$ cat src/rtl/fifo_burst_reader_pkg.sv
// Shared constants and state encoding for the IMC input FIFO read-side controller.
// Word geometry matches sync_fifo_16x16.
package fifo_burst_reader_pkg;

  localparam int DATA_WIDTH = 16;
  localparam int DATA_DEPTH = 16;
  localparam int ADDR_WIDTH = 4;
  localparam int LEN_WIDTH  = 5;

  typedef enum logic [1:0] {
    ST_IDLE  = 2'd0,
    ST_RUN   = 2'd1,
    ST_FLUSH = 2'd2,
    ST_DONE  = 2'd3
  } state_t;

  // Legal burst lengths are 1..DATA_DEPTH; anything else leaves the controller idle.
  function automatic logic len_ok(input logic [LEN_WIDTH-1:0] len);
    return (len != '0) && (len <= LEN_WIDTH'(DATA_DEPTH));
  endfunction

endpackage

$ cat src/rtl/fifo_burst_reader_if.sv
// Word stream from the burst reader to the IMC row loader.
// A word transfers on a cycle where m_valid and m_ready are both high; once m_valid rises,
// m_valid, m_data and m_last hold steady until that transfer, and m_ready may change freely.
interface fifo_burst_reader_if;
  import fifo_burst_reader_pkg::*;

  logic                  m_valid;
  logic                  m_ready;
  logic [DATA_WIDTH-1:0] m_data;
  logic                  m_last;

  modport master (output m_valid, output m_data, output m_last, input  m_ready);
  modport slave  (input  m_valid, input  m_data, input  m_last, output m_ready);

endinterface

$ cat src/rtl/fifo_burst_reader_skid_buf_2.sv
// Two-entry in-order buffer between the FIFO read data and the output stream.
// Slot 0 is always the head; a pop shifts slot 1 forward.
module fifo_burst_reader_skid_buf_2 #(
  parameter int WIDTH = 16
) (
  input  logic             clk,
  input  logic             rst_n,
  input  logic             push,
  input  logic [WIDTH-1:0] push_data,
  output logic             out_valid,
  input  logic             out_ready,
  output logic [WIDTH-1:0] out_data,
  output logic [1:0]       occupancy
);

  logic [WIDTH-1:0] slot0_q, slot0_d;
  logic [WIDTH-1:0] slot1_q, slot1_d;
  logic [1:0]       occ_q, occ_d;
  logic [1:0]       fill;
  logic             pop;

  assign out_valid = (occ_q != 2'd0);
  assign out_data  = slot0_q;
  assign occupancy = occ_q;
  assign pop       = out_valid & out_ready;

  always_comb begin
    slot0_d = slot0_q;
    slot1_d = slot1_q;
    // Entries left after this cycle's pop decide where an incoming word lands.
    fill    = occ_q - {1'b0, pop};
    if (pop) begin
      slot0_d = slot1_q;
    end
    if (push) begin
      if (fill == 2'd0) begin
        slot0_d = push_data;
      end else begin
        slot1_d = push_data;
      end
    end
    occ_d = fill + {1'b0, push};
  end

  always_ff @(posedge clk or negedge rst_n) begin
    if (!rst_n) begin
      slot0_q <= '0;
      slot1_q <= '0;
      occ_q   <= 2'd0;
    end else begin
      slot0_q <= slot0_d;
      slot1_q <= slot1_d;
      occ_q   <= occ_d;
    end
  end

endmodule

$ cat src/rtl/fifo_burst_reader.sv
// Burst read controller: owns the FIFO read pointer, issues reads against a two-word
// credit, absorbs the FIFO's one-cycle read latency and streams words out with last/done.
module fifo_burst_reader
  import fifo_burst_reader_pkg::*;
(
  input  logic                    clk,
  input  logic                    rst_n,
  input  logic                    start,
  input  logic [LEN_WIDTH-1:0]    burst_len,
  input  logic                    fifo_empty,
  input  logic [DATA_WIDTH-1:0]   fifo_data,
  output logic                    fifo_rd_en,
  output logic [ADDR_WIDTH-1:0]   fifo_rd_addr,
  fifo_burst_reader_if.master     m,
  output logic                    busy,
  output logic                    done
);

  state_t                state_q, state_d;
  logic [LEN_WIDTH-1:0]  issue_cnt_q, issue_cnt_d;
  logic [LEN_WIDTH-1:0]  beat_cnt_q, beat_cnt_d;
  logic [ADDR_WIDTH-1:0] rd_ptr_q, rd_ptr_d;
  logic                  inflight_q, inflight_d;
  logic                  busy_q, busy_d;
  logic                  done_q, done_d;

  logic [1:0]            occupancy;
  logic                  skid_valid;
  logic                  pop;
  logic                  credit_ok;
  logic                  rd_en;

  fifo_burst_reader_skid_buf_2 #(
    .WIDTH (DATA_WIDTH)
  ) u_skid (
    .clk       (clk),
    .rst_n     (rst_n),
    .push      (inflight_q),
    .push_data (fifo_data),
    .out_valid (skid_valid),
    .out_ready (m.m_ready),
    .out_data  (m.m_data),
    .occupancy (occupancy)
  );

  assign m.m_valid    = skid_valid;
  assign m.m_last     = skid_valid & (beat_cnt_q == LEN_WIDTH'(1));
  assign pop          = skid_valid & m.m_ready;
  assign fifo_rd_en   = rd_en;
  assign fifo_rd_addr = rd_ptr_q;
  assign busy         = busy_q;
  assign done         = done_q;

  // Buffered plus in-flight words, less the one leaving now, must stay below two.
  assign credit_ok = ({1'b0, occupancy} + {2'b00, inflight_q}) < (3'd2 + {2'b00, pop});
  assign rd_en     = (state_q == ST_RUN) && (issue_cnt_q != '0) && !fifo_empty && credit_ok;

  always_comb begin
    state_d     = state_q;
    issue_cnt_d = issue_cnt_q;
    beat_cnt_d  = beat_cnt_q;
    rd_ptr_d    = rd_ptr_q + {{(ADDR_WIDTH-1){1'b0}}, rd_en};
    inflight_d  = rd_en;

    if (rd_en) begin
      issue_cnt_d = issue_cnt_q - LEN_WIDTH'(1);
    end
    if (pop && (beat_cnt_q != '0)) begin
      beat_cnt_d = beat_cnt_q - LEN_WIDTH'(1);
    end

    unique case (state_q)
      ST_IDLE: begin
        if (start && len_ok(burst_len)) begin
          issue_cnt_d = burst_len;
          beat_cnt_d  = burst_len;
          state_d     = ST_RUN;
        end
      end
      ST_RUN: begin
        if (issue_cnt_d == '0) state_d = ST_FLUSH;
      end
      ST_FLUSH: begin
        // The last beat can only leave after its read has landed, so inflight is clear here.
        if (beat_cnt_d == '0) state_d = ST_DONE;
      end
      ST_DONE: begin
        state_d = ST_IDLE;
      end
      default: state_d = ST_IDLE;
    endcase

    busy_d = (state_d != ST_IDLE);
    done_d = (state_d == ST_DONE);
  end

  always_ff @(posedge clk or negedge rst_n) begin
    if (!rst_n) begin
      state_q     <= ST_IDLE;
      issue_cnt_q <= '0;
      beat_cnt_q  <= '0;
      rd_ptr_q    <= '0;
      inflight_q  <= 1'b0;
      busy_q      <= 1'b0;
      done_q      <= 1'b0;
    end else begin
      state_q     <= state_d;
      issue_cnt_q <= issue_cnt_d;
      beat_cnt_q  <= beat_cnt_d;
      rd_ptr_q    <= rd_ptr_d;
      inflight_q  <= inflight_d;
      busy_q      <= busy_d;
      done_q      <= done_d;
    end
  end

endmodule

$ cat src/flat_wrapper.sv
// flat-port wrapper written by rule: the top's interface ports become plain ports
module fifo_burst_reader_flat import fifo_burst_reader_pkg::*;
  (clk, rst_n, start, burst_len, fifo_empty, fifo_data, fifo_rd_en, fifo_rd_addr, busy, done, m_m_valid, m_m_data, m_m_last, m_m_ready);
  fifo_burst_reader_if m_i ();
  input  logic clk;
  input  logic rst_n;
  input  logic start;
  input  logic [LEN_WIDTH-1:0] burst_len;
  input  logic fifo_empty;
  input  logic [DATA_WIDTH-1:0] fifo_data;
  output logic fifo_rd_en;
  output logic [ADDR_WIDTH-1:0] fifo_rd_addr;
  output logic busy;
  output logic done;
  output wire logic [$bits(m_i.m_valid)-1:0] m_m_valid;
  output wire logic [$bits(m_i.m_data)-1:0] m_m_data;
  output wire logic [$bits(m_i.m_last)-1:0] m_m_last;
  input wire logic [$bits(m_i.m_ready)-1:0] m_m_ready;
  assign m_m_valid = m_i.m_valid;
  assign m_m_data = m_i.m_data;
  assign m_m_last = m_i.m_last;
  assign m_i.m_ready = m_m_ready;
  fifo_burst_reader u_core (.clk(clk), .rst_n(rst_n), .start(start), .burst_len(burst_len), .fifo_empty(fifo_empty), .fifo_data(fifo_data), .fifo_rd_en(fifo_rd_en), .fifo_rd_addr(fifo_rd_addr), .m(m_i), .busy(busy), .done(done));
endmodule
$ cat config.mk
export PLATFORM = asap7
export DESIGN_NAME = fifo_burst_reader_flat
export DESIGN_NICKNAME = d
export VERILOG_FILES = /design/src/rtl/fifo_burst_reader_pkg.sv /design/src/rtl/fifo_burst_reader_if.sv /design/src/rtl/fifo_burst_reader_skid_buf_2.sv /design/src/rtl/fifo_burst_reader.sv /design/src/flat_wrapper.sv
export SDC_FILE = /design/constraint.sdc
export NUM_CORES = 1
export LEC_CHECK = 0
export ABC_AREA = 1
export BUFFER_PORTS_ARGS = -buffer_cell BUFx2_ASAP7_75t_R
export CAP_MARGIN = 10
export CORE_ASPECT_RATIO = 2
export CORE_UTILIZATION = 55
export CORNER = BC
export CTS_BUF_LIST = BUFx16f_ASAP7_75t_R
export DETAILED_ROUTE_END_ITERATION = 16
export PLACE_DENSITY = 0.76
export SYNTH_ARGS = -nofsm -noshare
export SYNTH_HDL_FRONTEND = slang
export SYNTH_SLANG_ARGS = --single-unit
$ cat constraint.sdc
# times in ps, capacitances in fF
create_clock -name clk -period 514 [get_ports clk]
set_input_delay 0 -clock clk [delete_from_list [all_inputs] [get_ports clk]]
set_output_delay 0 -clock clk [all_outputs]
set_load 2 [all_outputs]
$ cat asap7_excerpts/config.mk
# Some lines of asap7/config.mk
# A value set with ?= is a default, which the design's own settings replace.
export DONT_USE_CELLS          = *x1p*_ASAP7* *xp*_ASAP7*
export DONT_USE_CELLS          += SDF* ICG*
export PLACE_DENSITY ?= 0.60
export MIN_ROUTING_LAYER       ?= M2
export MIN_CLK_ROUTING_LAYER   ?= M4
export MAX_ROUTING_LAYER       ?= M7
$ cat asap7_excerpts/tech.lef
# Some lines of asap7/lef/asap7_tech_1x_201209.lef
LAYER M2
  TYPE ROUTING ;
  DIRECTION HORIZONTAL ;
  WIDTH 0.018 ;
  PITCH 0.045 0.036 ;
END M2
LAYER M3
  TYPE ROUTING ;
  DIRECTION VERTICAL ;
  PITCH 0.036 ;
  WIDTH 0.018 ;
END M3
LAYER M4
  TYPE ROUTING ;
  DIRECTION HORIZONTAL ;
  PITCH 0.048 ;
  WIDTH 0.024 ;
END M4
LAYER M5
  TYPE ROUTING ;
  DIRECTION VERTICAL ;
  PITCH 0.048 ;
  WIDTH 0.024 ;
END M5
LAYER M6
  TYPE ROUTING ;
  DIRECTION HORIZONTAL ;
  PITCH 0.064 ;
  WIDTH 0.032 ;
END M6
LAYER M7
  TYPE ROUTING ;
  DIRECTION VERTICAL ;
  PITCH 0.064 ;
  WIDTH 0.032 ;
  TYPE ROUTING ;
  DIRECTION VERTICAL ;
END M7
# Some lines of asap7/lef/asap7sc7p5t_28_R_1x_220121a.lef
SITE asap7sc7p5t
  CLASS CORE ;
  SIZE 0.054 BY 0.270 ;
END asap7sc7p5t
$ cat asap7_excerpts/setRC.tcl
# Some lines of asap7/setRC.tcl
# kohm/um and fF/um, for estimates until the routed wires are extracted.
set_layer_rc -layer M2 -resistance 4.62311E-02 -capacitance 1.84542E-01
set_layer_rc -layer M3 -resistance 3.63251E-02 -capacitance 1.53955E-01
set_layer_rc -layer M4 -resistance 2.03083E-02 -capacitance 1.89434E-01
set_layer_rc -layer M5 -resistance 1.93005E-02 -capacitance 1.71593E-01
set_layer_rc -layer M6 -resistance 1.18619E-02 -capacitance 1.76146E-01
set_layer_rc -layer M7 -resistance 1.25311E-02 -capacitance 1.47030E-01
set_wire_rc -signal -resistance 3.23151E-02 -capacitance 1.73323E-01
set_wire_rc -clock -resistance 5.13971E-02 -capacitance 1.44549E-01
$ cat asap7_excerpts/cells.lib
/* An excerpt, not the whole library; the values are those that the flow read. Cells: for some kinds
   of gate, the type with the most total area after synthesis of run 1. It also covers part of the
   worst setup path after layout of run 1. Delay tables are given for some arcs of that path, cut to
   the rows and columns near its slews and loads. Where several tables fit an arc's edges, the
   slowest sets its delay; tables that set no delay on this path are left out. All files have the
   units and conditions of the first. Everything else is left out. */
/* asap7/lib/NLDM/asap7sc7p5t_AO_RVT_FF_nldm_211120.lib.gz */
library (asap7sc7p5t_AO_RVT_FF_nldm_211120) {
  delay_model : table_lookup;
  capacitive_load_unit (1,ff);
  leakage_power_unit : "1pW";
  time_unit : "1ps";
  voltage_unit : "1V";
  input_threshold_pct_fall : 50;
  input_threshold_pct_rise : 50;
  nom_temperature : 0;
  nom_voltage : 0.77;
  output_threshold_pct_fall : 50;
  output_threshold_pct_rise : 50;
  slew_lower_threshold_pct_fall : 10;
  slew_lower_threshold_pct_rise : 10;
  slew_upper_threshold_pct_fall : 90;
  slew_upper_threshold_pct_rise : 90;
  operating_conditions (PVT_0P77V_0C) {
    process : 1;
    temperature : 0;
    voltage : 0.77;
  }
  lu_table_template (delay_template_7x7_x1) {
    variable_1 : input_net_transition;
    variable_2 : total_output_net_capacitance;
  }
  cell (AO221x1_ASAP7_75t_R) {
    area : 0.1458;
    pin (Y) {
      direction : output;
      function : "(A1 * A2) + (B1 * B2) + (C)";
      max_capacitance : 46.08;
      timing () {
        related_pin : "C";
        timing_sense : positive_unate;
        timing_type : combinational;
        when : "(A1 * !A2 * !B1 * !B2)";
        cell_rise (delay_template_7x7_x1) {
          index_1 ("10, 20");
          index_2 ("0.72, 1.44");
          values ( \
            "15.1117, 17.3482", \
            "17.8943, 20.1265" \
          );
        }
      }
    }
    pin (A1) {
      direction : input;
      capacitance : 0.524398;
    }
    pin (A2) {
      direction : input;
      capacitance : 0.490212;
    }
    pin (B1) {
      direction : input;
      capacitance : 0.570435;
    }
    pin (B2) {
      direction : input;
      capacitance : 0.537586;
    }
    pin (C) {
      direction : input;
      capacitance : 0.534412;
    }
  }
}
/* asap7/lib/NLDM/asap7sc7p5t_INVBUF_RVT_FF_nldm_220122.lib.gz */
library (asap7sc7p5t_INVBUF_RVT_FF_nldm_211120) {
  lu_table_template (delay_template_7x7_x1) {
    variable_1 : input_net_transition;
    variable_2 : total_output_net_capacitance;
  }
  cell (INVx1_ASAP7_75t_R) {
    area : 0.04374;
    leakage_power () {
      value : 32.6162;
    }
    pin (Y) {
      direction : output;
      function : "!A";
      max_capacitance : 46.08;
      timing () {
        related_pin : "A";
        timing_sense : negative_unate;
        timing_type : combinational;
        cell_rise (delay_template_7x7_x1) {
          index_1 ("80, 160");
          index_2 ("5.76, 11.52, 23.04, 46.08");
          values ( \
            "41.2033, 59.6935, 89.9615, 149.886", \
            "55.8996, 80.5968, 117.616, 178.899" \
          );
        }
      }
    }
    pin (A) {
      direction : input;
      capacitance : 0.683716;
    }
  }
}
/* asap7/lib/NLDM/asap7sc7p5t_OA_RVT_FF_nldm_211120.lib.gz */
library (asap7sc7p5t_OA_RVT_FF_nldm_211120) {
  lu_table_template (delay_template_7x7_x1) {
    variable_1 : input_net_transition;
    variable_2 : total_output_net_capacitance;
  }
  cell (OAI21x1_ASAP7_75t_R) {
    area : 0.11664;
    pin (Y) {
      direction : output;
      function : "(!A1 * !A2) + (!B)";
      max_capacitance : 46.08;
      timing () {
        related_pin : "A2";
        timing_sense : negative_unate;
        timing_type : combinational;
        cell_rise (delay_template_7x7_x1) {
          index_1 ("40, 80, 160");
          index_2 ("11.52, 23.04");
          values ( \
            "43.4584, 72.717", \
            "52.9224, 82.4706", \
            "66.4664, 100.974" \
          );
        }
      }
    }
    pin (A1) {
      direction : input;
      capacitance : 1.23921;
    }
    pin (A2) {
      direction : input;
      capacitance : 1.07892;
    }
    pin (B) {
      direction : input;
      capacitance : 1.37889;
    }
  }
}
/* asap7/lib/NLDM/asap7sc7p5t_SIMPLE_RVT_FF_nldm_211120.lib.gz */
library (asap7sc7p5t_SIMPLE_RVT_FF_nldm_250407) {
  lu_table_template (delay_template_7x7) {
    variable_1 : input_net_transition;
    variable_2 : total_output_net_capacitance;
  }
  cell (AND3x1_ASAP7_75t_R) {
    area : 0.08748;
    cell_leakage_power : 64.4823;
    leakage_power () {
      value : 64.4823;
    }
    pin (Y) {
      direction : output;
      function : "(A * B * C)";
      max_capacitance : 46.08;
      timing () {
        related_pin : "A";
        timing_sense : positive_unate;
        timing_type : combinational;
        cell_rise (delay_template_7x7) {
          index_1 ("80, 160");
          index_2 ("0.72, 1.44");
          values ( \
            "28.0943, 30.7526", \
            "34.8629, 37.6854" \
          );
        }
      }
    }
    pin (A) {
      direction : input;
      capacitance : 0.653322;
    }
    pin (B) {
      direction : input;
      capacitance : 0.612447;
    }
    pin (C) {
      direction : input;
      capacitance : 0.645417;
    }
  }
  cell (NOR2x1_ASAP7_75t_R) {
    area : 0.08748;
    pin (Y) {
      direction : output;
      function : "(!A * !B)";
      max_capacitance : 46.08;
      timing () {
        related_pin : "B";
        timing_sense : negative_unate;
        timing_type : combinational;
        cell_fall (delay_template_7x7) {
          index_1 ("40, 80, 160, 320");
          index_2 ("11.52, 23.04");
          values ( \
            "42.3803, 69.1332", \
            "54.4579, 82.1005", \
            "71.3225, 106.142", \
            "93.5587, 139.744" \
          );
        }
      }
    }
    pin (A) {
      direction : input;
      capacitance : 1.08944;
    }
    pin (B) {
      direction : input;
      capacitance : 1.10419;
    }
  }
}
/* asap7/lib/NLDM/asap7sc7p5t_SEQ_RVT_FF_nldm_220123.lib */
library (asap7sc7p5t_SEQ_RVT_FF_nldm_220123) {
  lu_table_template (delay_template_7x7) {
    variable_1 : input_net_transition;
    variable_2 : total_output_net_capacitance;
  }
  cell (DFFASRHQNx1_ASAP7_75t_R) {
    area : 0.37908;
    leakage_power () {
      value : 190.671;
    }
    pin (QN) {
      direction : output;
      function : "IQN";
      max_capacitance : 46.08;
      timing () {
        related_pin : "CLK";
        timing_sense : non_unate;
        timing_type : rising_edge;
        cell_fall (delay_template_7x7) {
          index_1 ("5, 10");
          index_2 ("5.76, 11.52, 23.04");
          values ( \
            "56.3899, 71.9257, 99.6584", \
            "57.9249, 73.4601, 101.169" \
          );
        }
      }
    }
    pin (CLK) {
      direction : input;
      capacitance : 0.503152;
    }
    pin (D) {
      direction : input;
      capacitance : 0.623429;
    }
    pin (RESETN) {
      direction : input;
      capacitance : 0.802909;
    }
    pin (SETN) {
      direction : input;
      capacitance : 1.16446;
    }
    ff (IQN,IQNN) {
      clear : "!SETN";
      clocked_on : "CLK";
      next_state : "!D";
      preset : "!RESETN";
    }
  }
}
The excerpt's cells in the synthesized netlist of run 1
{"cell": "DFFASRHQNx1", "n": 53, "total_area_um2": 20.091}
{"cell": "AND3x1", "n": 38, "total_area_um2": 3.324}
{"cell": "INVx1", "n": 64, "total_area_um2": 2.799}
{"cell": "AO221x1", "n": 16, "total_area_um2": 2.333}
{"cell": "NOR2x1", "n": 17, "total_area_um2": 1.487}
{"cell": "OAI21x1", "n": 11, "total_area_um2": 1.283}
{"cell": "types not in the excerpt (21)", "n": 100, "total_area_um2": 10.891}
{"cell": "total", "n": 299, "total_area_um2": 42.209}

Cell delays on the worst setup path of the routed design of run 1
Loads are pin plus wire capacitance. Wire resistance can move a delay away from a plain table lookup.
{"block": "layout_path_start", "path_kind": "register -> register", "launch_clock_arrival_ps": 32.3}
{"cell": "DFFASRHQNx1", "arc": "CLK->QN", "edge_in_out": "rise->fall", "input_wire_delay_ps": 0.0, "in_slew_ps": 9.8, "load_cap_fF": 5.80, "arc_delay_ps": 57.7, "t_out_ps": 90.0}
{"cell": "OAI21x1", "arc": "A2->Y", "edge_in_out": "fall->rise", "input_wire_delay_ps": 0.4, "in_slew_ps": 41.9, "load_cap_fF": 15.84, "arc_delay_ps": 53.4, "t_out_ps": 143.8}
{"cell": "NOR2x1", "arc": "B->Y", "edge_in_out": "rise->fall", "input_wire_delay_ps": 3.8, "in_slew_ps": 102.9, "load_cap_fF": 13.06, "arc_delay_ps": 61.9, "t_out_ps": 209.4}
{"cell": "INVx1", "arc": "A->Y", "edge_in_out": "fall->rise", "input_wire_delay_ps": 3.6, "in_slew_ps": 87.6, "load_cap_fF": 13.08, "arc_delay_ps": 65.0, "t_out_ps": 278.0}
{"cell": "AND3x1", "arc": "A->Y", "edge_in_out": "rise->rise", "input_wire_delay_ps": 2.9, "in_slew_ps": 94.3, "load_cap_fF": 0.91, "arc_delay_ps": 30.0, "t_out_ps": 310.9}
{"cell": "AO221x1", "arc": "C->Y", "edge_in_out": "rise->rise", "input_wire_delay_ps": 0.2, "in_slew_ps": 11.6, "load_cap_fF": 0.73, "arc_delay_ps": 15.6, "t_out_ps": 326.6}
{"block": "layout_capture", "arrival_ps": 326.7, "t_required_ps": 531.8, "setup_slack_ps": 205.1}

==> summary.txt, run 1 <==
Power and ir drop
  • Pwr/cell area: 16020 mW/mm^2
  • Peak supply drop: between 4 and 5 mV
  • Reported leakage power: 25.13 nW
  • Overall power of the completed layout: 0.0008731 W

Route
  • Residual antenna-violating net count after detailed routing: 0
  • M3 WL: 468 um
  • Via/cell ratio: 5.774
  • Per-cell routed wire length: between 1.5 and 2 um
  • Topmost layer with routed signal wires: M5
  • M4 layer wire length in the routed design: around 63 um
  • Final Routed Wirelength: roughly 800 um
  • DR pass1 iterations: 3
  • DRC: 0
  • Initial DRC count: 56
  • Vias post-DR: around 3000
  • Wire length the detailed router placed on M2: 230 um

Timing
  • Clock skew after layout: 2.292 ps
  • Final worst-path cycle share: 60.10%
  • Post-Route Setup TNS: 0 ps
  • Transition time of the tightest slew-check pin: 166.7 ps
  • Post-route worst setup slack: approximately 200 ps
  • Worst slew margin relative to its limit: 47.91%
  • Setup repair after global routing missed its margin: no
  • Final number of hold-violating endpoints: 0
  • Number of max-slew violations in the final report: 0
  • Setup Viol. Count Final: 0
  • Fmax: ~3200 MHz
  • Time the worst path needs with I/O delays and setup: slightly above 300 ps

Placed design
  • Routability congestion estimate: 0.5442
  • Worst slack, placed: around 220 ps
  • Number of buffers added on ports: 50
  • Final HPWL DP: 600.7 um

CTS
  • Source-to-sink clock delay at the later pin of the worst-skew pair: 33 ps
  • Clk Tree Root Cell: BUFx16f_ASAP7_75t_R
  • Number of clock buffers inserted by TritonCTS: 5
  • Cts repair resizes: 0
  • H-tree levels: 2
  • Clock sink count: 53
  • Clock tree from TritonCTS: built
  • Buffer depth of the longest clock path: 2
  • Reg clk slew, reported paths: 10 ps

Global routing
  • All-Layer GR Usage: about 8.7%
  • First-pass GRT wire length: 1.326 mm
  • Vias in the first global route: 2979
  • Largest net degree at the start of global routing: 54
  • Global route total overflow: 0

Synthesis
  • Cell variety after synth: 27
  • Number of register bits inferred by synthesis: 53
  • Post-synthesis instance area: 42.21 um^2
  • Yosys warnings: 1
  • Most used DFF post-synth: DFFASRHQNx1_ASAP7_75t_R
  • Sequential fraction of the synthesis area: 47.60%
  • Share of the synthesized area in the top cell type: 47.60%
  • Largest area contributor in the netlist: DFFASRHQNx1_ASAP7_75t_R
  • Biggest area contributors in the synthesized netlist: DFFASRHQNx1_ASAP7_75t_R (48%), AND3x1_ASAP7_75t_R (7.9%), INVx1_ASAP7_75t_R (6.6%)
  • Post-Syn Instances: 299
  • Fraction of registers with async set or reset after synthesis: 100.0%
  • Per-instance average area after synthesis: 0.1412 um^2
  • Top post-synthesis cells by count: INVx1_ASAP7_75t_R (64), DFFASRHQNx1_ASAP7_75t_R (53), AND3x1_ASAP7_75t_R (38)
  • Most common cell in the netlist: INVx1_ASAP7_75t_R

Setup path
  • Category of the most critical setup path: reg2reg
  • Data required time at the worst endpoint: 532 ps
  • Sort of element at the end of the critical path: flip-flop
  • CP arrival: 327 ps
  • Biggest fanout along the worst timing path: 18
  • Worst Reg2Reg Path Length in Cells: 5
  • Setup crit start kind: flip-flop

Die
  • Number of top-level pins: 51
  • Floorplan die area: 117.9 um^2
  • DIE WIDTH: 8.194 um
  • Core area: 74.80 um^2
  • Starting utilization of the core area: between 50% and 60%
  • Cell row count: 45
  • DIE HEIGHT: ~14 um

Finish
  • Sequential cell area: 20.09 um^2
  • Total area of multi-input combinational cells: ~18 um^2
  • Antenna diode count: 0
  • Share of cells above drive strength 1: between 20% and 30%
  • Fill cell total of the finished layout: roughly 380
  • # nets final: between 400 and 500
  • Area growth, synth to finish: 29.09%

Min path
  • Class of the most critical hold timing path: in2async

Job
  • Reported max-cap violation count: 0

Status
  • Result of the run: finished clean
==> routing by layer <==
metal  up-vias  track usage [%]
M1        1185                -
M2        1661            15.12
M3         155            20.74
M4          42            2.253
M5           0            3.860
M6           0                0
M7           -                0
==> placed cells by master (no fill, tap or decap), types with 2 or more instances in the layout <==
cell                     count
XOR2x2_ASAP7_75t_R           9
NAND2x2_ASAP7_75t_R          4
OR4x1_ASAP7_75t_R            2
NOR3x1_ASAP7_75t_R           2
BUFx2_ASAP7_75t_R           89
TIEHIx1_ASAP7_75t_R         53
NAND2x1_ASAP7_75t_R         19
NOR2x1_ASAP7_75t_R          17
AO21x1_ASAP7_75t_R          22
AND3x1_ASAP7_75t_R          38
DFFASRHQNx1_ASAP7_75t_R     53
INVx1_ASAP7_75t_R           66
OAI21x1_ASAP7_75t_R         11
BUFx16f_ASAP7_75t_R          5
AO221x1_ASAP7_75t_R         16
OA21x2_ASAP7_75t_R           2
NAND3x1_ASAP7_75t_R          6
NOR2x2_ASAP7_75t_R           2
AOI21x1_ASAP7_75t_R          8
XNOR2x2_ASAP7_75t_R          2
AND2x2_ASAP7_75t_R           5
==> state kept, by name, indices dropped and copies added (netlist names) <==
signal                   count
u_core.beat_cnt_q            5
u_core.busy                  1
u_core.done                  1
u_core.fifo_rd_addr          4
u_core.inflight_q            1
u_core.issue_cnt_q           5
u_core.state_q               2
u_core.u_skid.occupancy      2
u_core.u_skid.out_data      16
u_core.u_skid.slot1_q       16
==> cell families (layout without fill, tap and decap cells) <==
kind of cell | Yosys count | in the layout | synth area share [%]
flip-flops | 53 | 53 | 47.60
XOR/XNOR | 12 | 12 | 4.594
AO/OA/AOI/OAI | 60 | 60 | 16.37
AND/OR/NAND/NOR | 97 | 97 | 22.45
other | 1 | 53 | 0.1036
buffers and inverters | 76 | 162 | 8.877
==> path summary, 6_finish.rpt <==
path | start | endpoint | slack (ps)
worst max-delay path | u_core.u_skid.occupancy[0] | u_core.u_skid.out_data[3] | 205
worst min-delay path | rst_n | u_core.u_skid.out_data[2] | 0.6
worst max register to register | u_core.u_skid.occupancy[0] | u_core.u_skid.out_data[3] | 205
worst min register to register | u_core.fifo_rd_addr[3] | u_core.fifo_rd_addr[3] | 43
max in group asynchronous | rst_n | u_core.done | 483
min in group clk | fifo_data[8] | u_core.u_skid.slot1_q[8] | 4
==> metrics by stage <==
step / hold WS [ps] / cells / cell area (um^2) / util [%]
2_1_floorplan: -16.90 / 351 / 44.48 / -
3_3_place_gp: 17.55 / 480 / 49.86 / 66.67
3_5_place_dp: 17.64 / 480 / 49.86 / 66.67
4_1_cts: 2.173 / 527 / 54.49 / 72.85
5_1_grt: 2.255 / 527 / 54.49 / 72.85
6_report: 0.6134 / 527 / 54.49 / 72.85
==> worst max-delay path, cell delays in order (launching register included) <==
cell and delay, ps:
DFFASRHQNx1_ASAP7_75t_R 58, OAI21x1_ASAP7_75t_R 53, NOR2x1_ASAP7_75t_R 62, INVx1_ASAP7_75t_R 65
AND3x1_ASAP7_75t_R 30, AO221x1_ASAP7_75t_R 16
==> report_power, final <==
| group | leakage [nW] | switching, W | internal [W] |
|---|---|---|---|
| clock network | 1.73 | 0.0000583 | 0.0000907 |
| logic | 17.4 | 0.000236 | 0.000191 |
| registers | 5.96 | 0.0000503 | 0.000247 |
| total | 25.1 | 0.000344 | 0.000529 |
==> final cells by class <==
type | count | share of cell area [%]
clock buffers | 5 | 2.944
flip-flops and latches | 53 | 36.87
well taps | 90 | 4.817
inverters | 65 | 5.245
repair buffers | 89 | 11.91
tie cells | 53 | 4.255
multi-input cells | 169 | 33.64
clock inverters | 3 | 0.3211
==> repair_timing <==
| item | CTS | global route |
|---|---|---|
| hold buffers | 39 | 0 |
| setup buffers | 0 | 0 |
| hold endpoints to repair | 42 | 0 |
Power figures use the tool's default switching activity.
==> inputs of run 2 (changes only) <==
--- a/config.mk
+++ b/config.mk
@@ -5,7 +5,7 @@
 export SDC_FILE = /design/constraint.sdc
 export NUM_CORES = 1
 export LEC_CHECK = 0
-export ABC_AREA = 1
+export ABC_AREA = 0
 export BUFFER_PORTS_ARGS = -buffer_cell BUFx2_ASAP7_75t_R
 export CAP_MARGIN = 10
 export CORE_ASPECT_RATIO = 2
==> constraint.sdc (replaced) <==
# times in ps, capacitances in fF
create_clock -name clk -period 310 [get_ports clk]
set_input_delay 0 -clock clk [delete_from_list [all_inputs] [get_ports clk]]
set_output_delay 0 -clock clk [all_outputs]
set_load 2 [all_outputs]
==> summary.txt, run 2 <==
Setup path
  • End point of the critical path: u_core.beat_cnt_q[2]
  • End of the worst register-to-register path: u_core.beat_cnt_q[2]
  • Worst Reg2Reg Path Length in Cells: 5 (unchanged)
  • Slowest stage cell on the critical path: DFFASRHQNx1_ASAP7_75t_R
  • Top cell family by delay on the critical path: simple AND/OR/NAND/NOR gates
  • Crit Reg-Reg Startpoint: u_core.u_skid.occupancy[1]
  • CP Launch Point: u_core.u_skid.occupancy[1]
  • Critical path buffers and inverters: 0 (-1)
  • Category of the most critical setup path: reg2reg
  • Peak per-stage delay on the critical path: 68 ps (+3 ps)
  • Setup crit start kind: flip-flop
  • CP arrival: 238 ps (-88 ps)
  • Biggest fanout along the worst timing path: 36 (+18)
  • Data required time at the worst endpoint: 328 ps (-204 ps)
  • Internal reg-to-reg setup slack: 90 ps (-116 ps)
  • Sort of element at the end of the critical path: flip-flop
  • Crit-path cells: NAND2x2 > AND2x4 > AND4x1 > XNOR2x2 > AO21x1
  • Logic depth of the worst setup path including buffers: 5 (unchanged)

Power and ir drop
  • Peak supply drop: 16.93 mV (+320%)
  • Reported leakage power: 23.76 nW (-5.4%)
  • Pwr/cell area: 28600 mW/mm^2 (+78%)

Route
  • DR pass1 iterations: 4 (+1)
  • M4 layer wire length in the routed design: 58 um (-7.9%)
  • Via/cell ratio: 5.852 (+1.3%)
  • Per-cell routed wire length: 1.556 um (+2.1%)
  • Initial DRC count: 51 (-8.9%)
  • M3 WL: 430 um (-8.1%)
  • Final Routed Wirelength: 756 um (-5.9%)
  • Residual antenna-violating net count after detailed routing: 0 (unchanged)
  • Topmost layer with routed signal wires: M5
  • Vias post-DR: 2844 (-6.5%)
  • DRC: 0 (unchanged)
  • Wire length the detailed router placed on M2: 224 um (-2.6%)

Synthesis
  • Post-synthesis instance area: 38.72 um^2 (-8.3%)
  • Post-Syn Instances: 261 (-13%)
  • Cell variety after synth: 28 (+3.7%)
  • Most used DFF post-synth: DFFASRHQNx1_ASAP7_75t_R
  • Sequential fraction of the synthesis area: 51.88% (+4.3 points)
  • Yosys warnings: 1 (unchanged)
  • Fraction of registers with async set or reset after synthesis: 100.0% (unchanged)
  • Largest area contributor in the netlist: DFFASRHQNx1_ASAP7_75t_R
  • Number of register bits inferred by synthesis: 53 (unchanged)
  • Biggest area contributors in the synthesized netlist: DFFASRHQNx1_ASAP7_75t_R (52%), AO21x1_ASAP7_75t_R (9.7%), NAND2x1_ASAP7_75t_R (5.4%)
  • Most common cell in the netlist: DFFASRHQNx1_ASAP7_75t_R
  • Share of the synthesized area in the top cell type: 51.88% (+4.3 points)
  • Top post-synthesis cells by count: DFFASRHQNx1_ASAP7_75t_R (53), AO21x1_ASAP7_75t_R (43), INVx1_ASAP7_75t_R (29)
  • Per-instance average area after synthesis: 0.1484 um^2 (+5.1%)

CTS
  • Buffer depth of the longest clock path: 2 (unchanged)
  • Number of clock buffers inserted by TritonCTS: 5 (unchanged)
  • H-tree levels: 2 (unchanged)
  • Number of buffers inserted to repair setup after CTS: 0 (unchanged)
  • Reg clk slew, reported paths: 10 ps (about the same)
  • Source-to-sink clock delay at the later pin of the worst-skew pair: 33 ps (about the same)
  • Clk Tree Root Cell: BUFx16f_ASAP7_75t_R
  • Clock tree from TritonCTS: built
  • Clock sink count: 53 (unchanged)

Timing
  • Final worst-path cycle share: 71.10% (+11 points)
  • Time the worst path needs with I/O delays and setup: 220.4 ps (-88.49 ps)
  • Fmax: 4537 MHz (+40%)
  • Setup repair after global routing missed its margin: no
  • Number of max-slew violations in the final report: 0 (unchanged)
  • Setup Viol. Count Final: 0 (unchanged)
  • Transition time of the tightest slew-check pin: 172.8 ps (+6.089 ps)
  • Final number of hold-violating endpoints: 0 (unchanged)
  • Post-Route Setup TNS: 0 ps (unchanged)
  • Worst slew margin relative to its limit: 46.01% (-1.9 points)
  • Clock skew after layout: 2.538 ps (+0.2463 ps)

Finish
  • Area growth, synth to finish: 31.44%
  • Finished Core Util: 74.48% (+1.6 points)
  • Fill cell total of the finished layout: 388 (+1.6%)
  • # nets final: 425 (-8.0%)
  • Antenna diode count: 0 (unchanged)
  • Most common cell after layout, fill and taps aside: BUFx2_ASAP7_75t_R
  • Share of cells above drive strength 1: 34.25% (+6.6 points)
  • Most frequent cells in the layout: BUFx2_ASAP7_75t_R (90), DFFASRHQNx1_ASAP7_75t_R (53), TIEHIx1_ASAP7_75t_R (53)

Global routing
  • First-pass GRT wire length: 1.259 mm (-5.1%)
  • Vias in the first global route: 2824 (-5.2%)
  • Largest net degree at the start of global routing: 54 (unchanged)
  • Global route total overflow: 0 (unchanged)
  • All-Layer GR Usage: 9.034% (+0.33 points)

Die
  • Core area: 68.34 um^2 (-8.6%)
  • Floorplan die area: 110.0 um^2 (-6.7%)
  • DIE WIDTH: 7.933 um (-3.2%)
  • Number of top-level pins: 51 (unchanged)
  • Cell row count: 43 (-4.4%)
  • Starting utilization of the core area: 56.67% (+0.23 points)
  • DIE HEIGHT: 13.87 um (-3.6%)

Min path
  • Class of the most critical hold timing path: in2async

Placed design
  • Routability congestion estimate: 0.5801 (+6.6%)
  • Number of buffers added on ports: 50 (unchanged)
  • Final HPWL DP: 541.9 um (-9.8%)

Job
  • Reported max-cap violation count: 0 (unchanged)

Status
  • Result of the run: finished clean
==> run 2: kinds of logic (layout without fill, tap and decap cells) <==
family | count (synthesis) | count (layout) | share of synthesized area (%)
xor+xnor | 8 | 8 | 3.313
compound gates | 72 | 72 | 18.49
other cells | 1 | 53 | 0.1130
simple gates | 85 | 85 | 20.11
flops | 53 | 53 | 51.88
buf+inv | 42 | 129 | 6.099
==> run 2: metal layers <==
metal / vias to the layer above / GRT usage [%]
M7: - / 0
M5: 0 / 4.254
M4: 36 / 2.672
M6: 0 / 0
M1: 1101 / -
M3: 154 / 20.04
M2: 1553 / 16.89
==> run 2: power by group <==
part	total (W)	switching, W	internal (W)
registers	0.000556	0.000109	0.000447
clock network	0.000247	0.0000966	0.000150
logic	0.000653	0.000298	0.000356
total	0.00146	0.000503	0.000953
==> run 2: repair_timing <==
item,CTS,global route
endpoints found under the hold margin,42,0
hold buffers,40,0
gates resized for setup,0,0
==> run 2: worst min-delay path by stage <==
stage	start	end	slack (ps)
6_report	rst_n	u_core.u_skid.slot1_q[10]	1
5_1_grt	burst_len[1]	u_core.issue_cnt_q[1]	4
4_1_cts	m_m_ready	u_core.u_skid.occupancy[1]	3
3_5_place_dp	fifo_data[5]	u_core.u_skid.out_data[5]	16
3_3_place_gp	fifo_data[3]	u_core.u_skid.slot1_q[3]	16
2_1_floorplan	rst_n	u_core.beat_cnt_q[0]	-17
==> run 2: worst register-to-register path, stage by stage (launching register included) <==
cell	delay, ps
DFFASRHQNx1_ASAP7_75t_R	68
NAND2x2_ASAP7_75t_R	26
AND2x4_ASAP7_75t_R	39
AND4x1_ASAP7_75t_R	37
XNOR2x2_ASAP7_75t_R	23
AO21x1_ASAP7_75t_R	13
==> run 2: stage by stage <==
stage | instance area [um^2] | hold slack [ps] | total power (W) | std cells | worst slack (ps)
after floorplan | 41.00 | -16.90 | 0.001085 | 313 | 117.6
after global placement | 46.20 | 16.20 | 0.001193 | 438 | 97.10
after detailed placement | 46.20 | 16.35 | 0.001201 | 438 | 95.49
after CTS | 50.90 | 2.842 | 0.001460 | 486 | 91.31
after global routing | 50.90 | 4.005 | 0.001504 | 486 | 84.12
final | 50.90 | 0.9779 | 0.001456 | 486 | 89.59
==> run 2: cell type report <==
cell class                      count  area, um^2  share of cell area (%)
Multi-Input combinational cell    165       16.23                   31.88
Timing Repair Buffer               91       6.648                   13.06
Tap cell                           86       2.508                   4.927
Inverter                           30       1.327                   2.607
Clock inverter                      3      0.1750                  0.3437
Sequential cell                    53       20.09                   39.47
Tie cell                           53       2.318                   4.555
Clock buffer                        5       1.604                   3.151
==> inputs of run 3 (changes only) <==
==> constraint.sdc (replaced) <==
# times in ps, capacitances in fF
create_clock -name clk -period 215 [get_ports clk]
set_input_delay 0 -clock clk [delete_from_list [all_inputs] [get_ports clk]]
set_output_delay 0 -clock clk [all_outputs]
set_load 2 [all_outputs]
==> summary.txt, run 3 (synthesized netlist as in run 2, its figures left out) <==
Power and ir drop
  • Reported leakage power: 24.40 nW (+2.7%)
  • Pwr/cell area: 41180 mW/mm^2 (+44%)
  • Peak supply drop: 27.60 mV (+63%)

Placed design
  • Number of buffers added on ports: 50 (unchanged)
  • Routability congestion estimate: 0.5472 (-5.7%)
  • Final HPWL DP: 529.3 um (-2.3%)
  • Placement Cell Area: 46.79 um^2 (+1.3%)

Min path
  • Class of the most critical hold timing path: in2async

Route
  • Final Routed Wirelength: 763 um (+0.93%)
  • Via/cell ratio: 5.892 (+0.69%)
  • DR pass1 iterations: 3 (-1)
  • Per-cell routed wire length: 1.551 um (-0.30%)
  • Residual antenna-violating net count after detailed routing: 0 (unchanged)
  • Initial DRC count: 59 (+16%)
  • Vias post-DR: 2899 (+1.9%)
  • DRC: 0 (unchanged)

Finish
  • Sequential cell area: 20.09 um^2 (unchanged)
  • Final instance area: 51.48 um^2 (+1.1%)
  • Area growth, synth to finish: 32.95%
  • Fill cell total of the finished layout: 379 (-2.3%)
  • Most frequent cells in the layout: BUFx2_ASAP7_75t_R (90), DFFASRHQNx1_ASAP7_75t_R (53), TIEHIx1_ASAP7_75t_R (53)
  • # nets final: 431 (+1.4%)
  • Share of cells above drive strength 1: 35.22% (+0.97 points)
  • Total area of multi-input combinational cells: 16.23 um^2 (unchanged)
  • Most common cell after layout, fill and taps aside: BUFx2_ASAP7_75t_R
  • Antenna diode count: 0 (unchanged)

Timing
  • Setup repair after global routing missed its margin: no
  • Post-Route Setup TNS: 0 ps (unchanged)
  • Clock skew after layout: 3.350 ps (+0.8116 ps)
  • Time the worst path needs with I/O delays and setup: 193.7 ps
  • Transition time of the tightest slew-check pin: 175.7 ps (+2.889 ps)
  • Final number of hold-violating endpoints: 0 (unchanged)
  • Setup Viol. Count Final: 0 (unchanged)
  • Worst slew margin relative to its limit: 45.11% (-0.90 points)
  • Number of max-slew violations in the final report: 0 (unchanged)
  • Fmax: 5162 MHz
  • Final worst-path cycle share: 90.10%

Global routing
  • First-pass GRT wire length: 1.226 mm (-2.6%)
  • All-Layer GR Usage: 8.800% (-0.23 points)
  • Global route total overflow: 0 (unchanged)
  • Largest net degree at the start of global routing: 54 (unchanged)
  • Vias in the first global route: 2807 (-0.60%)

CTS
  • Reg clk slew, reported paths: 10 ps (about the same)
  • Clk Tree Root Cell: BUFx16f_ASAP7_75t_R
  • Count of hold buffers inserted by post-cts repair: 39 (-2.5%)
  • Clock sink count: 53 (unchanged)
  • Buffer depth of the longest clock path: 2 (unchanged)
  • H-tree levels: 2 (unchanged)
  • Clock tree from TritonCTS: built
  • Cts repair resizes: 0 (unchanged)
  • Source-to-sink clock delay at the later pin of the worst-skew pair: 34 ps (about the same)
  • Number of buffers inserted to repair setup after CTS: 0 (unchanged)
  • Number of clock buffers inserted by TritonCTS: 5 (unchanged)

Setup path
  • Sort of element at the end of the critical path: primary output
  • Internal reg-to-reg setup slack: 23 ps (-67 ps)
  • Setup crit start kind: flip-flop
  • Biggest fanout along the worst timing path: 5 (-86%)
  • CP arrival: 194 ps (-45 ps)
  • Category of the most critical setup path: reg2out
  • Data required time at the worst endpoint: 215 ps (-113 ps)

Status
  • Result of the run: finished clean

Die
  • Cell row count: 43 (unchanged)
  • Number of top-level pins: 51 (unchanged)
  • DIE WIDTH: 7.933 um (unchanged)
  • Floorplan die area: 110.0 um^2 (unchanged)
  • Core area: 68.34 um^2 (unchanged)
  • DIE HEIGHT: 13.87 um (unchanged)
  • Starting utilization of the core area: 56.67% (unchanged)

Job
  • Reported max-cap violation count: 0 (unchanged)
-- run 3: changes by cell type in the layout (fill, tap and decap cells not counted), sizes merged --
cell	before	now
BUF	96	102
-- run 3: layer usage --
metal	vias to the layer above	track usage, %	wire (um)	part of all wire (%)
M4	37	2.790	63	8.3
M3	179	19.43	434	57
M1	1113	-	-	-
M2	1570	16.73	232	30
M6	0	0	0	0
M5	0	3.806	33	4.3
M7	-	0	0	0
-- run 3: metrics by stage --
| step | worst slack [ps] | total power, W | utilization [%] | instances | hold WS (ps) |
|---|---|---|---|---|---|
| after floorplan | 22.60 | 0.001565 | - | 313 | -16.90 |
| after global placement | 27.92 | 0.001741 | 68.47 | 444 | 16.06 |
| after detailed placement | 25.98 | 0.001751 | 68.47 | 444 | 16.23 |
| after CTS | 21.68 | 0.002125 | 75.23 | 491 | 0.6601 |
| after global routing | 13.43 | 0.002186 | 75.34 | 492 | 3.754 |
| final | 21.28 | 0.002120 | 75.34 | 492 | 1.804 |
-- run 3: power by group --
part / internal (W) / switching (W) / total [W]
Clock: 0.000217 / 0.000139 / 0.000356
Combinational: 0.000532 / 0.000454 / 0.000986
Sequential: 0.000644 / 0.000135 / 0.000778
Total: 0.00139 / 0.000728 / 0.00212
-- run 3: path summary, 6_finish.rpt --
| kind | start | to | depth (start not counted) |
|---|---|---|---|
| hold reg to reg | u_core.fifo_rd_addr[3] | u_core.fifo_rd_addr[3] | 2 |
| min in group clk | m_m_ready | u_core.u_skid.occupancy[1] | 4 |
| setup reg to reg | u_core.u_skid.occupancy[0] | u_core.u_skid.out_data[4] | 7 |
| hold / removal | rst_n | u_core.u_skid.out_data[7] | 1 |
| setup / recovery | u_core.state_q[1] | fifo_rd_en | 5 |
| max in group asynchronous | rst_n | u_core.beat_cnt_q[1] | 1 |
-- run 3: layout make-up --
| cell class | instances | area share (%) |
|---|---|---|
| Sequential cell | 53 | 39.03 |
| Multi-Input combinational cell | 165 | 31.52 |
| Timing Repair Buffer | 97 | 14.05 |
| Tap cell | 86 | 4.871 |
| Tie cell | 53 | 4.503 |
| Clock buffer | 5 | 3.115 |
| Inverter | 30 | 2.577 |
| Clock inverter | 3 | 0.3398 |
-- run 3: critical path, stage by stage (launching register included) --
cell and delay [ps]:
DFFASRHQNx1_ASAP7_75t_R 45, INVx1_ASAP7_75t_R 14, OR4x1_ASAP7_75t_R 35, OR3x1_ASAP7_75t_R 32, INVx2_ASAP7_75t_R 15, BUFx2_ASAP7_75t_R 18
